--- src/rtl/axi_lite_cfg_master.sv ---
// axi_lite_cfg_master: single-outstanding cmd/rsp to AXI4-Lite master bridge.
// Optional watchdog enabled by defining AXI_TIMEOUT_EN.
module axi_lite_cfg_master #(
  parameter int ADDR_W      = 32,
  parameter int DATA_W      = 32,
  parameter int TIMEOUT_CYC = 1024
) (
  input  logic                clk,
  input  logic                rst_n,
  input  logic                cmd_valid,
  output logic                cmd_ready,
  input  logic                cmd_write,
  input  logic [ADDR_W-1:0]   cmd_addr,
  input  logic [DATA_W-1:0]   cmd_wdata,
  input  logic [DATA_W/8-1:0] cmd_wstrb,
  output logic                rsp_valid,
  output logic [DATA_W-1:0]   rsp_rdata,
  output logic [1:0]          rsp_resp,
  output logic [ADDR_W-1:0]   m_awaddr,
  output logic [2:0]          m_awprot,
  output logic                m_awvalid,
  input  logic                m_awready,
  output logic [DATA_W-1:0]   m_wdata,
  output logic [DATA_W/8-1:0] m_wstrb,
  output logic                m_wvalid,
  input  logic                m_wready,
  input  logic                m_bvalid,
  output logic                m_bready,
  input  logic [1:0]          m_bresp,
  output logic [ADDR_W-1:0]   m_araddr,
  output logic [2:0]          m_arprot,
  output logic                m_arvalid,
  input  logic                m_arready,
  input  logic                m_rvalid,
  output logic                m_rready,
  input  logic [DATA_W-1:0]   m_rdata,
  input  logic [1:0]          m_rresp
);
  typedef enum logic [2:0] {IDLE, WR, WR_B, RD_A, RD_R, RSP} state_t;
  state_t state_q, state_d;
  logic [ADDR_W-1:0]   addr_q, addr_d;
  logic [DATA_W-1:0]   wdata_q, wdata_d, rdata_q, rdata_d;
  logic [DATA_W/8-1:0] wstrb_q, wstrb_d;
  logic [1:0]          resp_q, resp_d;
  logic                aw_done_q, aw_done_d, w_done_q, w_done_d;
  logic                accept, aw_hs, w_hs, b_hs, r_hs, timeout;
  assign accept = cmd_valid & cmd_ready;
  assign aw_hs  = m_awvalid & m_awready;
  assign w_hs   = m_wvalid & m_wready;
  assign b_hs   = m_bvalid & m_bready;
  assign r_hs   = m_rvalid & m_rready;
`ifdef AXI_TIMEOUT_EN
  localparam int TW = $clog2(TIMEOUT_CYC) + 1;
  logic [TW-1:0] timer_q, timer_d;
  logic          busy;
  assign busy = state_q inside {WR, WR_B, RD_A, RD_R};
  // Timer holds the number of busy cycles already elapsed, so firing at
  // TIMEOUT_CYC-2 puts rsp_valid TIMEOUT_CYC cycles after acceptance.
  assign timeout = busy && (timer_q == TW'(TIMEOUT_CYC - 2));
  always_comb timer_d = accept ? '0 : busy ? timer_q + TW'(1) : timer_q;
  always_ff @(posedge clk) timer_q <= !rst_n ? '0 : timer_d;
`else
  assign timeout = (TIMEOUT_CYC < 0);
`endif
  always_ff @(posedge clk) state_q <= !rst_n ? IDLE : state_d;
  always_comb begin
    state_d = state_q;
    unique case (state_q)
      IDLE:    if (accept) state_d = cmd_write ? WR : RD_A;
      WR:      if ((aw_done_q | aw_hs) && (w_done_q | w_hs)) state_d = WR_B;
      WR_B:    if (b_hs) state_d = RSP;
      RD_A:    if (m_arready) state_d = RD_R;
      RD_R:    if (r_hs) state_d = RSP;
      RSP:     state_d = IDLE;
      default: state_d = IDLE;
    endcase
    if (timeout) state_d = RSP;
  end
  always_comb begin
    addr_d    = accept ? cmd_addr : addr_q;
    wdata_d   = accept ? cmd_wdata : wdata_q;
    wstrb_d   = accept ? cmd_wstrb : wstrb_q;
    aw_done_d = (state_q == WR) & (aw_done_q | aw_hs);
    w_done_d  = (state_q == WR) & (w_done_q | w_hs);
    rdata_d   = timeout ? '0 : r_hs ? m_rdata : b_hs ? '0 : rdata_q;
    resp_d    = timeout ? 2'b10 : r_hs ? m_rresp : b_hs ? m_bresp : resp_q;
  end
  always_ff @(posedge clk) begin
    if (!rst_n) begin
      addr_q    <= '0;
      wdata_q   <= '0;
      wstrb_q   <= '0;
      aw_done_q <= 1'b0;
      w_done_q  <= 1'b0;
      rdata_q   <= '0;
      resp_q    <= '0;
    end else begin
      addr_q    <= addr_d;
      wdata_q   <= wdata_d;
      wstrb_q   <= wstrb_d;
      aw_done_q <= aw_done_d;
      w_done_q  <= w_done_d;
      rdata_q   <= rdata_d;
      resp_q    <= resp_d;
    end
  end
  always_comb begin
    cmd_ready = rst_n & (state_q == IDLE);
    m_awvalid = (state_q == WR) & ~aw_done_q;
    m_wvalid  = (state_q == WR) & ~w_done_q;
    m_bready  = state_q == WR_B;
    m_arvalid = state_q == RD_A;
    m_rready  = state_q == RD_R;
    rsp_valid = state_q == RSP;
    rsp_rdata = rdata_q;
    rsp_resp  = resp_q;
    m_awaddr  = addr_q;
    m_araddr  = addr_q;
    m_wdata   = wdata_q;
    m_wstrb   = wstrb_q;
    m_awprot  = 3'b000;
    m_arprot  = 3'b000;
  end
endmodule

--- config.mk ---
export PLATFORM = asap7
export DESIGN_NAME = axi_lite_cfg_master
export DESIGN_NICKNAME = d
export VERILOG_FILES = /design/src/rtl/axi_lite_cfg_master.sv
export SDC_FILE = /design/constraint.sdc
export NUM_CORES = 1
export LEC_CHECK = 0
export ABC_AREA = 1
export BUFFER_PORTS_ARGS = -buffer_cell BUFx2_ASAP7_75t_R
export CAP_MARGIN = 10
export CORE_MARGIN = 1.2
export CORE_UTILIZATION = 52
export CORNER = TC
export DETAILED_ROUTE_END_ITERATION = 10
export GPL_TIMING_DRIVEN = 0
export HOLD_SLACK_MARGIN = 15.0
export PLACE_DENSITY = 0.85
export SLEW_MARGIN = 20
export SYNTH_ARGS = -nofsm -noshare
export SYNTH_HDL_FRONTEND = slang
export SYNTH_SLANG_ARGS = --single-unit
--- constraint.sdc ---
# times in ps, capacitances in fF
create_clock -name clk -period 770 [get_ports clk]
set_clock_uncertainty 20 [all_clocks]
set_input_delay 38.5 -clock clk [delete_from_list [all_inputs] [get_ports clk]]
set_output_delay 38.5 -clock clk [all_outputs]
set_load 5 [all_outputs]
# Word-level counts from Yosys, hierarchy flattened
# Cells that the tools add are included.
# word_totals
reg_bits	107
latch_bits	0
mem_bits_rw	0
rom_bits	0
input_bits	113
out_inout_bits	147
elab_cells	47
n_memories	0
# classes
add_sub_neg	0
mul	0
div	0
magnitude_cmp	0
n_eq_ne	10
shift	0
n_mux	11
bitwise_logic	14
n_reduce_logical	4
# op_table
cell	count
$mux W32	2
$mux W3	5
$pmux W3 S5	1
$and A1 B1 Y1	10
$eq A3 B2 Y1 const B	2
$eq A3 B3 Y1 const B	2
$mux W2	3
$ne A2 B1 Y1 const B	3
$reduce_and A5 Y1	1
$ne A2 B2 Y1 const B	2
$eq A3 B1 Y1 const B	1
$logic_not A3 Y1	1
$not A1 Y1	2
$or A1 B1 Y1	2
$reduce_bool A2 Y1	1
$logic_and A1 B1 Y1	1

# Longest topological paths before layout
# Gate-level depths: netlist (run 1).
# logic_depth
ltp_word	7
depth_mapped	9

# Worst setup path before layout (run 1)
# No wires, ideal clock.
# synth_path
path_type	register to register
startpoint	reg state_q[0]
endpoint	reg rdata_q[15], in the netlist rsp_rdata[15]
setup_ps	20.8
arrival_time_ps	243.5
slack_ps	485.7
path_stages_with_launch	8
period_less_slack_ps	284.3
path_cell_list	DFFHQNx1 NAND2x2 NOR2x1 NAND2x2 AND2x6 BUFx12f AOI22x1 NOR2x2
# synth_via
elab_chain_cells	3
# synth_rtl
element	line_no	text
start: declaration	40	state_t state_q, state_d;
start signal: assignment	65	always_ff @(posedge clk) state_q <= !rst_n ? IDLE : state_d;
$eq A3 B2 Y1	111	m_bready = state_q == WR_B;
net m_bready	28	output logic m_bready,
$and A1 B1 Y1	50	assign b_hs = m_bvalid & m_bready;
$reduce_bool A2 Y1 (no line)	n/a	
end signal: assignment	103	rdata_q <= rdata_d;
end: declaration	42	logic [DATA_W-1:0] wdata_q, wdata_d, rdata_q, rdata_d;
# The timed path passes the listed nets, and every way through them passes these cells.
# A chain may end at the register's enable or synchronous reset.

# Worst setup path after layout (run 1)
# layout_path
startpoint	reg state_q[0]
endpoint	out m_awvalid
# layout_via
elab_chain_cells	2
# layout_rtl
element	line_no	text
$eq A3 B1 Y1	109	m_awvalid = (state_q == WR) & ~aw_done_q;
$and A1 B1 Y1	109	
end: declaration	21	output logic m_awvalid,
# No other way between the ends.

==> reports/results.tsv, run 1 <==
metric	value	unit
portBuffers	252	
critPathMaxStageDelay	78	ps
fin_ws	417	ps
drt_iter0_drc	129	
route.m4.wl	428	um
ant_nets	0	
startpoint_type	flop	
gp_congestion	0.566	
track_usage	13.3	%
hold_end	state_q[0]	
rr_worst_depth	9	
setup_viol	0	
ctsLongestPathBuffers	2	
yosysUniqueCellTypes	24	
hold_start	cmd_valid	
die_h	13.9	um
min_period_over_period	45.8	%
drive_gt1_share	61.7	%
irDropWorstVdd	2.79	mV
firstDrtPassIters	4	
crit_path_cell_trace	INVx1 > NAND3x1 > INVx1 > AND2x2 > BUFx2	
crit_path_frequent_cell	INVx1	
cts_buffers	9	
final_common_cell	BUFx2	
required	712	ps
p_total	0.683	mW
clock.fmax	2840	MHz
cts.sinks	107	
grt_pass1_wl	3300	um
clock_power_share	13.6	%
ys_seq_area_share	45.5	%
worstReg2RegEnd	m_wdata[12]	
rsz0062_at_grt	false	
min_period	353	ps
root_buffer	BUFx4	
grt_pass1_vias	6628	
wl_m2	799	um
htree_levels	3	
synth_seq_cells	107	
initial_core_util	54.4	%
hold_depth	6	
crit_path_top_delay_cell	DFFHQNx1	
switching_power	0.280	mW
post-route-drc-count	0	
area_delta_synth_final	67.2	%
seq_power_share	33.1	%
io_pins	260	
row_count	41	
hold_class	in2reg	
syn_inst	546	
wl_m3	1320	um
max_slew_margin	69.3	%
leakage	119	nW
internal_power	0.403	mW
grt_max_degree	17	
arrival	294	ps
wl_per_cell	2.24	um
p_per_area	5950	nW/um2
endpoint_kind	output pin	
clk_pin_slew_worst_paths	30	ps
ff2ff_setup_slack	444	ps
sw_frac_of_total	40.9	%
coreArea	126	um2
synth_area	68.6	um2
routed-via-count	7839	
timing.rr.start	state_q[0]	
final_nets	1249	
yosys_warnings	1	
dp_hpwl	1400	um
cap_violations	0	
final_cell_mix	BUFx2, INVx1, DFFHQNx1	
status	finished clean	
report.final.slew_viol_count	0	
cts_setup_buffers	0	
die_area	193	um2
via_per_inst	6.41	
clk_latency	68	ps
diodes	0	
combPwrFrac	53.3	%
place_ws	479	ps
wl	2740	um
path_class	reg2out	
path_max_fanout	5	
worst_pin_slew	98.4	ps
ctsResizeCount	0	
tns	0	ps
finalHoldViolCount	0	
syn-mean-instance-area	0.126	um2
tritoncts	built	
overflow	0	
die_x	13.9	um
stage by stage:
step                      utilization, %  hold slack [ps]  cells  area (um2)
after floorplan                        -             25.4    551        68.9
after global placement              71.1             43.4    885        89.6
after detailed placement            71.1             43.6    885        89.6
after CTS                           83.0            -31.1   1084         105
after global routing                91.0             13.7   1223         115
final                               91.0             13.7   1223         115
layer usage:
metal  vias to the layer above  GRT usage (%)  part of all wire [%]
M1                        2852              -                     -
M2                        3948           26.2                    29
M3                         853           26.6                    48
M4                         186           6.76                    16
M5                           0           5.80                   7.0
M6                           0              0                     0
M7                           -              0                     0
worst max-delay path, delay by kind of cell (launching register included):
kind / cells / cell delay [ps]
flip-flops: 1 / 78
AND/OR/NAND/NOR: 2 / 62
buffers and inverters: 3 / 85
how the worst max path moves through the flow:
stage	end	slack [ps]	startpoint
after CTS	m_awvalid	420	state_q[0]
after detailed placement	m_wdata[22]	479	state_q[0]
final	m_awvalid	417	state_q[0]
after global placement	m_wdata[30]	481	state_q[0]
after global routing	m_awvalid	407	state_q[0]
after floorplan	rsp_rdata[15]	486	state_q[0]
cells by family after synthesis:
family,synth area share [%]
AO/OA/AOI/OAI,18.6
flip-flops,45.5
buffers and inverters,17.2
other,0.0637
AND/OR/NAND/NOR,18.6
sequential cells by signal (all words and copies together), names as in the netlist:
signal     count
aw_done_q      1
m_araddr      32
state_q        3
m_wdata       32
rsp_rdata     32
m_wstrb        4
rsp_resp       2
w_done_q       1
power by group through the flow:
stage,Clock [mW],Combinational [mW],Sequential [mW]
2_1_floorplan,0,0.228,0.230
3_3_place_gp,0,0.297,0.231
3_5_place_dp,0,0.300,0.232
4_1_cts,0.0896,0.329,0.224
5_1_grt,0.0965,0.374,0.227
6_report,0.0930,0.364,0.226
area by class of cell:
type / instances / area (um2)
Timing Repair Buffer: 574 / 41.8
Clock inverter: 2 / 0.204
Buffer: 71 / 6.49
Multi-Input combinational cell: 246 / 25.6
Inverter: 121 / 5.34
Clock buffer: 14 / 1.50
Tap cell: 82 / 2.39
Sequential cell: 107 / 31.2
Tie cell: 6 / 0.262
Fill cell: 351 / 11.3
cell usage after synthesis:
cell / instances / area [um2]
BUFx4f: 2 / 0.233
AOI22x1: 35 / 5.10
BUFx2: 57 / 4.16
DFFHQNx1: 107 / 31.2
BUFx6f: 9 / 1.31
OAI21x1: 5 / 0.583
NAND3x1: 5 / 0.802
AND2x4: 1 / 0.146
AND2x2: 4 / 0.350
NOR3x1: 1 / 0.160
NAND2x1: 5 / 0.437
TIELOx1: 1 / 0.0437
BUFx12f: 3 / 0.787
INVx1: 118 / 5.16
AOI21x1: 6 / 0.700
NOR2x2: 11 / 1.60
AND2x6: 1 / 0.175
AO21x1: 50 / 4.37
AND3x1: 71 / 6.21
AO21x2: 20 / 2.04
NAND2x2: 3 / 0.437
INVx2: 3 / 0.175
OR3x1: 2 / 0.175
NOR2x1: 26 / 2.27
timing repair:
action | CTS | global route
hold buffers | 183 | 139
endpoints found under the hold margin | 107 | 46
endpoints found under the setup margin | 0 | 0
Note: power is estimated with default switching activity, not from simulation.
==> run 2: changes to the inputs <==
--- a/config.mk
+++ b/config.mk
@@ -9,12 +9,12 @@
 export BUFFER_PORTS_ARGS = -buffer_cell BUFx2_ASAP7_75t_R
 export CAP_MARGIN = 10
 export CORE_MARGIN = 1.2
-export CORE_UTILIZATION = 52
+export CORE_UTILIZATION = 43
 export CORNER = TC
 export DETAILED_ROUTE_END_ITERATION = 10
 export GPL_TIMING_DRIVEN = 0
 export HOLD_SLACK_MARGIN = 15.0
-export PLACE_DENSITY = 0.85
+export PLACE_DENSITY = 0.75
 export SLEW_MARGIN = 20
 export SYNTH_ARGS = -nofsm -noshare
 export SYNTH_HDL_FRONTEND = slang
==> constraint.sdc (replaced) <==
# times in ps, capacitances in fF
create_clock -name clk -period 300 [get_ports clk]
set_clock_uncertainty 20 [all_clocks]
set_input_delay 15 -clock clk [delete_from_list [all_inputs] [get_ports clk]]
set_output_delay 15 -clock clk [all_outputs]
set_load 5 [all_outputs]
==> run 2 against run 1 <==
The flow now finishes with violations (negative hold slack). Critical path depth increased by 4. Setup slack worse by 410 ps. Sequential share of layout area shrank 1.5 points. Sequential power increased to 2.5 times the previous value. Non-clock buffer count up 86. Hold slack got worse by 54 ps. Largest cell class unchanged.
==> reports/results.tsv, run 2 (synthesized netlist as in run 1, its figures left out) <==
metric	value	unit	change
clock.fmax	3370	MHz	
final_common_cell	BUFx2		unchanged
root_buffer	BUFx4		unchanged
hold_ws	-40.2	ps	was 13.7 ps
cap_violations	0		unchanged
cts_buffers	9		unchanged
firstDrtPassIters	4		unchanged
arrival	345	ps	was 294 ps
finalHoldViolCount	42		was 0
area_delta_synth_final	77.1	%	was 67.2%
ff2ff_setup_slack	3	ps	was 444 ps
clk_pin_slew_worst_paths	31	ps	was 30 ps
max_slew_margin	68.4	%	was 69.3%
hold_start	m_bresp[1]		was cmd_valid
hold_class	in2reg		unchanged
diodes	0		unchanged
worst_pin_slew	101	ps	was 98.4 ps
ctsResizeCount	0		unchanged
worstReg2RegEnd	m_wdata[26]		was m_wdata[12]
rr_worst_depth	9		unchanged
via_per_inst	6.04		was 6.41
gp_congestion	0.575		was 0.566
io_pins	260		unchanged
drive_gt1_share	64.4	%	was 61.7%
clk_latency	67	ps	was 68 ps
routed-via-count	7966		was 7839
die_area	226	um2	was 193 um2
htree_levels	3		unchanged
violations	negative hold slack		
drt_iter0_drc	117		was 129
startpoint_type	flop		unchanged
overflow	0		unchanged
route.m4.wl	380	um	was 428 um
min_period_over_period	99.0	%	
irDropWorstVdd	4.72	mV	was 2.79 mV
p_per_area	14200	nW/um2	was 5950 nW/um2
dp_hpwl	1440	um	was 1400 um
wl	2650	um	was 2740 um
setup_viol	0		unchanged
path_class	reg2reg		was reg2out
rsz0062_at_grt	true		was false
p_total	1.73	mW	was 0.683 mW
ant_nets	0		unchanged
leakage	122	nW	was 119 nW
wl_per_cell	2.01	um	was 2.24 um
post-route-drc-count	0		unchanged
path_max_fanout	10		was 5
timing.rr.start	state_q[0]		unchanged
utilization	77.8	%	was 91.0%
ctsLongestPathBuffers	2		unchanged
die_h	15.0	um	was 13.9 um
placed_cells	895		was 885
cts.sinks	107		unchanged
row_count	46		was 41
report.final.slew_viol_count	0		unchanged
endpoint_kind	flop		was output pin
final_cell_mix	BUFx2, INVx1, DFFHQNx1		unchanged
final_nets	1335		was 1249
portBuffers	252		unchanged
coreArea	156	um2	was 126 um2
wl_m3	1360	um	was 1320 um
min_period	297	ps	
hold_depth	4		was 6
instances_no_fill	1318		was 1223
grt_pass1_vias	6387		was 6628
tritoncts	built		unchanged
wl_m2	785	um	was 799 um
required	348	ps	was 712 ps
status	finished, violations left		was finished clean
initial_core_util	43.9	%	was 54.4%
track_usage	10.5	%	was 13.3%
grt_max_degree	17		unchanged
die_x	15.0	um	was 13.9 um
hold_end	rsp_resp[1]		was state_q[0]
grt_pass1_wl	3050	um	was 3300 um
[run 2: cell count changes in the layout (fill, tap and decap cells not counted)]
cell and change:
BUFx4f -1, BUFx24 +1, BUFx6f +1, BUFx2 +83, BUFx3 +2, BUFx10 -1
[run 2: timing repair]
action | 4_1_cts | 5_1_grt
endpoints found under the setup margin | 2 | 30
setup buffers | 1 | 2
pin swaps | 0 | 1
endpoints found under the hold margin | 107 | 106
hold buffers | 184 | 221
[run 2: worst max-delay path, cell delays in order (launching register included)]
cell and delay [ps]:
DFFHQNx1 60, BUFx3 28, NAND2x2 18, NOR2x2 17, AND2x4 23, NAND2x2 21, INVx2 22, BUFx4f 30
BUFx6f 25, AO21x2 26
[run 2: cell type report]
cell class / instances / area [um2]
repair buffers: 660 / 48.2
multi-input cells: 246 / 25.6
clock buffers: 13 / 1.62
plain buffers: 71 / 6.49
tie cells: 6 / 0.262
fillers: 543 / 34.7
clock inverters: 2 / 0.204
inverters: 121 / 5.34
flip-flops and latches: 107 / 31.2
well taps: 92 / 2.68
[run 2: worst max path at each step]
stage / start / endpoint / cells after the start / slack (ps)
floorplan: state_q[0] / rsp_rdata[15] / 7 / 16
global placement: state_q[0] / m_wdata[21] / 8 / 11
CTS: state_q[1] / m_awvalid / 5 / 0.4
detailed placement: state_q[0] / m_wdata[26] / 8 / 8
finish: state_q[0] / m_wdata[26] / 9 / 3
global route: state_q[0] / m_wdata[26] / 9 / -5
[run 2: stage by stage]
step | setup slack [ps] | cell area [um2] | TNS [ps]
final | 3.03 | 122 | 0
after global routing | -5.26 | 122 | -99.0
after CTS | 0.441 | 105 | 0
after detailed placement | 7.73 | 89.9 | 0
after global placement | 10.9 | 89.9 | 0
after floorplan | 15.7 | 68.9 | 0
[run 2: report_power, final]
group	switching (mW)	internal, mW
Combinational	0.531	0.376
Sequential	0.0258	0.550
Clock	0.144	0.104
Total	0.700	1.03
[run 2: routing by layer]
layer	vias to the layer above	share of wire, %	track usage (%)
M1	3023	-	-
M2	4026	30	19.6
M3	772	51	21.2
M4	145	14	6.33
M5	0	4.9	4.17
M6	0	0	0
M7	-	0	0
==> run 3: changes to the inputs <==
--- a/config.mk
+++ b/config.mk
@@ -14,7 +14,7 @@
 export DETAILED_ROUTE_END_ITERATION = 10
 export GPL_TIMING_DRIVEN = 0
 export HOLD_SLACK_MARGIN = 15.0
-export PLACE_DENSITY = 0.75
+export PLACE_DENSITY_LB_ADDON = 0.08
 export SLEW_MARGIN = 20
 export SYNTH_ARGS = -nofsm -noshare
 export SYNTH_HDL_FRONTEND = slang
==> run 3 against run 2 <==
The flow still finishes with violations (negative hold slack). Setup slack improved by 3.7 ps. Via count decreased by 3.1%. Core utilization decreased by 0.056 points. Die area unchanged. Clock-buffer cell count unchanged. Sequential share of layout area about the same. First-iteration DRC count decreased by 8.5%. Global-route usage decreased by 0.56 points. Non-clock buffer count decreased by 2. Fmax increased by 1.3%. Final cell count decreased by 0.15%. Critical path depth decreased by 1.
==> reports/results.tsv, run 3 (synthesized netlist as in run 1, its figures left out) <==
metric	value	unit	change
status	finished, violations left		unchanged
violations	negative hold slack		unchanged
clock.fmax	3410	MHz	was 3370 MHz
cp_top_family	simple AND/OR/NAND/NOR gates		was buffers and inverters
p_per_area	14100	nW/um2	was 14200 nW/um2
io_pins	260		unchanged
worst_pin_slew	94.8	ps	was 101 ps
setup_viol	0		unchanged
grt_pass1_vias	6316		was 6387
route.m4.wl	301	um	was 380 um
die_x	15.0	um	unchanged
die_h	15.0	um	unchanged
min_period_over_period	97.8	%	was 99.0%
tritoncts	built		unchanged
path_max_fanout	10		unchanged
firstDrtPassIters	4		unchanged
startpoint_type	flop		unchanged
final_cell_mix	BUFx2, INVx1, DFFHQNx1		unchanged
hold_class	in2reg		unchanged
wl	2410	um	was 2650 um
path_class	reg2reg		unchanged
die_area	226	um2	unchanged
track_usage	9.91	%	was 10.5%
hold_ws	-42.3	ps	was -40.2 ps
cap_violations	0		unchanged
ant_nets	0		unchanged
grt_pass1_wl	2920	um	was 3050 um
crit_path_frequent_cell	NAND2x2		unchanged
cts_buffers	9		unchanged
cts.sinks	107		unchanged
grt_max_degree	17		unchanged
clk_latency	66	ps	was 67 ps
finalHoldViolCount	42		unchanged
crit_path_cell_trace	BUFx3 > NAND2x2 > NOR2x2 > AND2x4 > NAND2x2 > BUFx2 > AND3x1 > AO21x1		was BUFx3 > NAND2x2 > NOR2x2 > AND2x4 > NAND2x2 > INVx2 > BUFx4f > BUFx6f > AO21x2
area_delta_synth_final	77.0	%	was 77.1%
routed-via-count	7718		was 7966
p_total	1.71	mW	was 1.73 mW
switching_power	0.683	mW	was 0.700 mW
seq_power_share	33.4	%	was 33.3%
endpoint_kind	flop		unchanged
internal_power	1.03	mW	about the same
path_buf_inv	2		was 4
clock_power_share	14.6	%	was 14.4%
portBuffers	252		unchanged
postLayoutCellArea	121	um2	was 122 um2
drive_gt1_share	64.4	%	about the same
leakage	122	nW	about the same
max_slew_margin	70.4	%	was 68.4%
crit_path_top_delay_cell	DFFHQNx1		unchanged
htree_levels	3		unchanged
combPwrFrac	52.0	%	was 52.4%
wl_per_cell	1.83	um	was 2.01 um
coreArea	156	um2	unchanged
diodes	0		unchanged
report.final.slew_viol_count	0		unchanged
via_per_inst	5.86		was 6.04
placed_cell_area	89.9	um2	unchanged
ctsLongestPathBuffers	2		unchanged
place_ws	6.98	ps	was 7.73 ps
tns	0	ps	unchanged
critPathMaxStageDelay	59	ps	was 60 ps
sw_frac_of_total	39.8	%	was 40.5%
root_buffer	BUFx4		unchanged
post-route-drc-count	0		unchanged
fin_ws	6.73	ps	was 3.03 ps
dp_hpwl	1360	um	was 1440 um
row_count	46		unchanged
drt_iter0_drc	107		was 117
wl_m3	1200	um	was 1360 um
final_common_cell	BUFx2		unchanged
initial_core_util	43.9	%	unchanged
irDropWorstVdd	4.94	mV	was 4.72 mV
gp_congestion	0.552		was 0.575
overflow	0		unchanged
wl_m2	755	um	was 785 um
min_period	293	ps	was 297 ps
final_nets	1333		was 1335
clk_pin_slew_worst_paths	29	ps	was 31 ps
arrival	329	ps	was 345 ps
required	336	ps	was 348 ps
[run 3: cell count changes in the layout (fill, tap and decap cells not counted)]
cell / delta
BUFx2: -3
BUFx4f: +2
BUFx3: -1
INVx1: -1
INVx2: +1
INVx3: +1
INVx5: -1
[run 3: power by group through the flow]
stage	logic, mW	clock network (mW)	registers, mW
2_1_floorplan	0.586	0	0.591
3_3_place_gp	0.763	0	0.594
3_5_place_dp	0.770	0	0.594
4_1_cts	0.818	0.250	0.571
5_1_grt	0.920	0.263	0.576
6_report	0.891	0.251	0.573
[run 3: worst reg2reg max path, stage by stage (launching register included)]
cell      delay [ps]
DFFHQNx1          59
BUFx3             28
NAND2x2           18
NOR2x2            18
AND2x4            23
NAND2x2           21
BUFx2             43
AND3x1            35
AO21x1            19
[run 3: path summary, 6_finish.rpt]
check	slack, ps	to	from	cells after the start
setup reg to reg	7	m_wstrb[1]	state_q[0]	8
hold / removal	-42	rsp_resp[0]	m_bresp[0]	4
setup / recovery	7	m_wstrb[1]	state_q[0]	8
hold reg to reg	44	rsp_rdata[8]	rsp_rdata[8]	3
[run 3: layout make-up]
cell class | instances | area (um2)
Buffer | 71 | 6.49
Clock buffer | 13 | 1.71
Multi-Input combinational cell | 246 | 25.6
Tap cell | 92 | 2.68
Timing Repair Buffer | 658 | 48.1
Fill cell | 708 | 34.8
Sequential cell | 107 | 31.2
Clock inverter | 2 | 0.175
Inverter | 121 | 5.35
Tie cell | 6 | 0.262
[run 3: metrics by stage]
stage / utilization (%) / instances
2_1_floorplan: - / 551
4_1_cts: 67.4 / 1095
5_1_grt: 77.7 / 1316
6_report: 77.7 / 1316
3_3_place_gp: 57.5 / 895
3_5_place_dp: 57.5 / 895
[run 3: what timing repair did]
item	4_1_cts	5_1_grt
setup endpoints to repair	2	9
hold endpoints to repair	107	107
resized for setup	0	1
setup buffers	1	1
cloned	0	0
hold buffers	184	220
[run 3: metal layers]
layer,vias to the layer above,share of wire [%],global-route usage (%)
M1,3019,-,-
M6,0,0,0
M5,0,6.3,5.19
M7,-,0,0
M3,636,50,19.6
M4,163,13,4.85
M2,3900,31,19.1
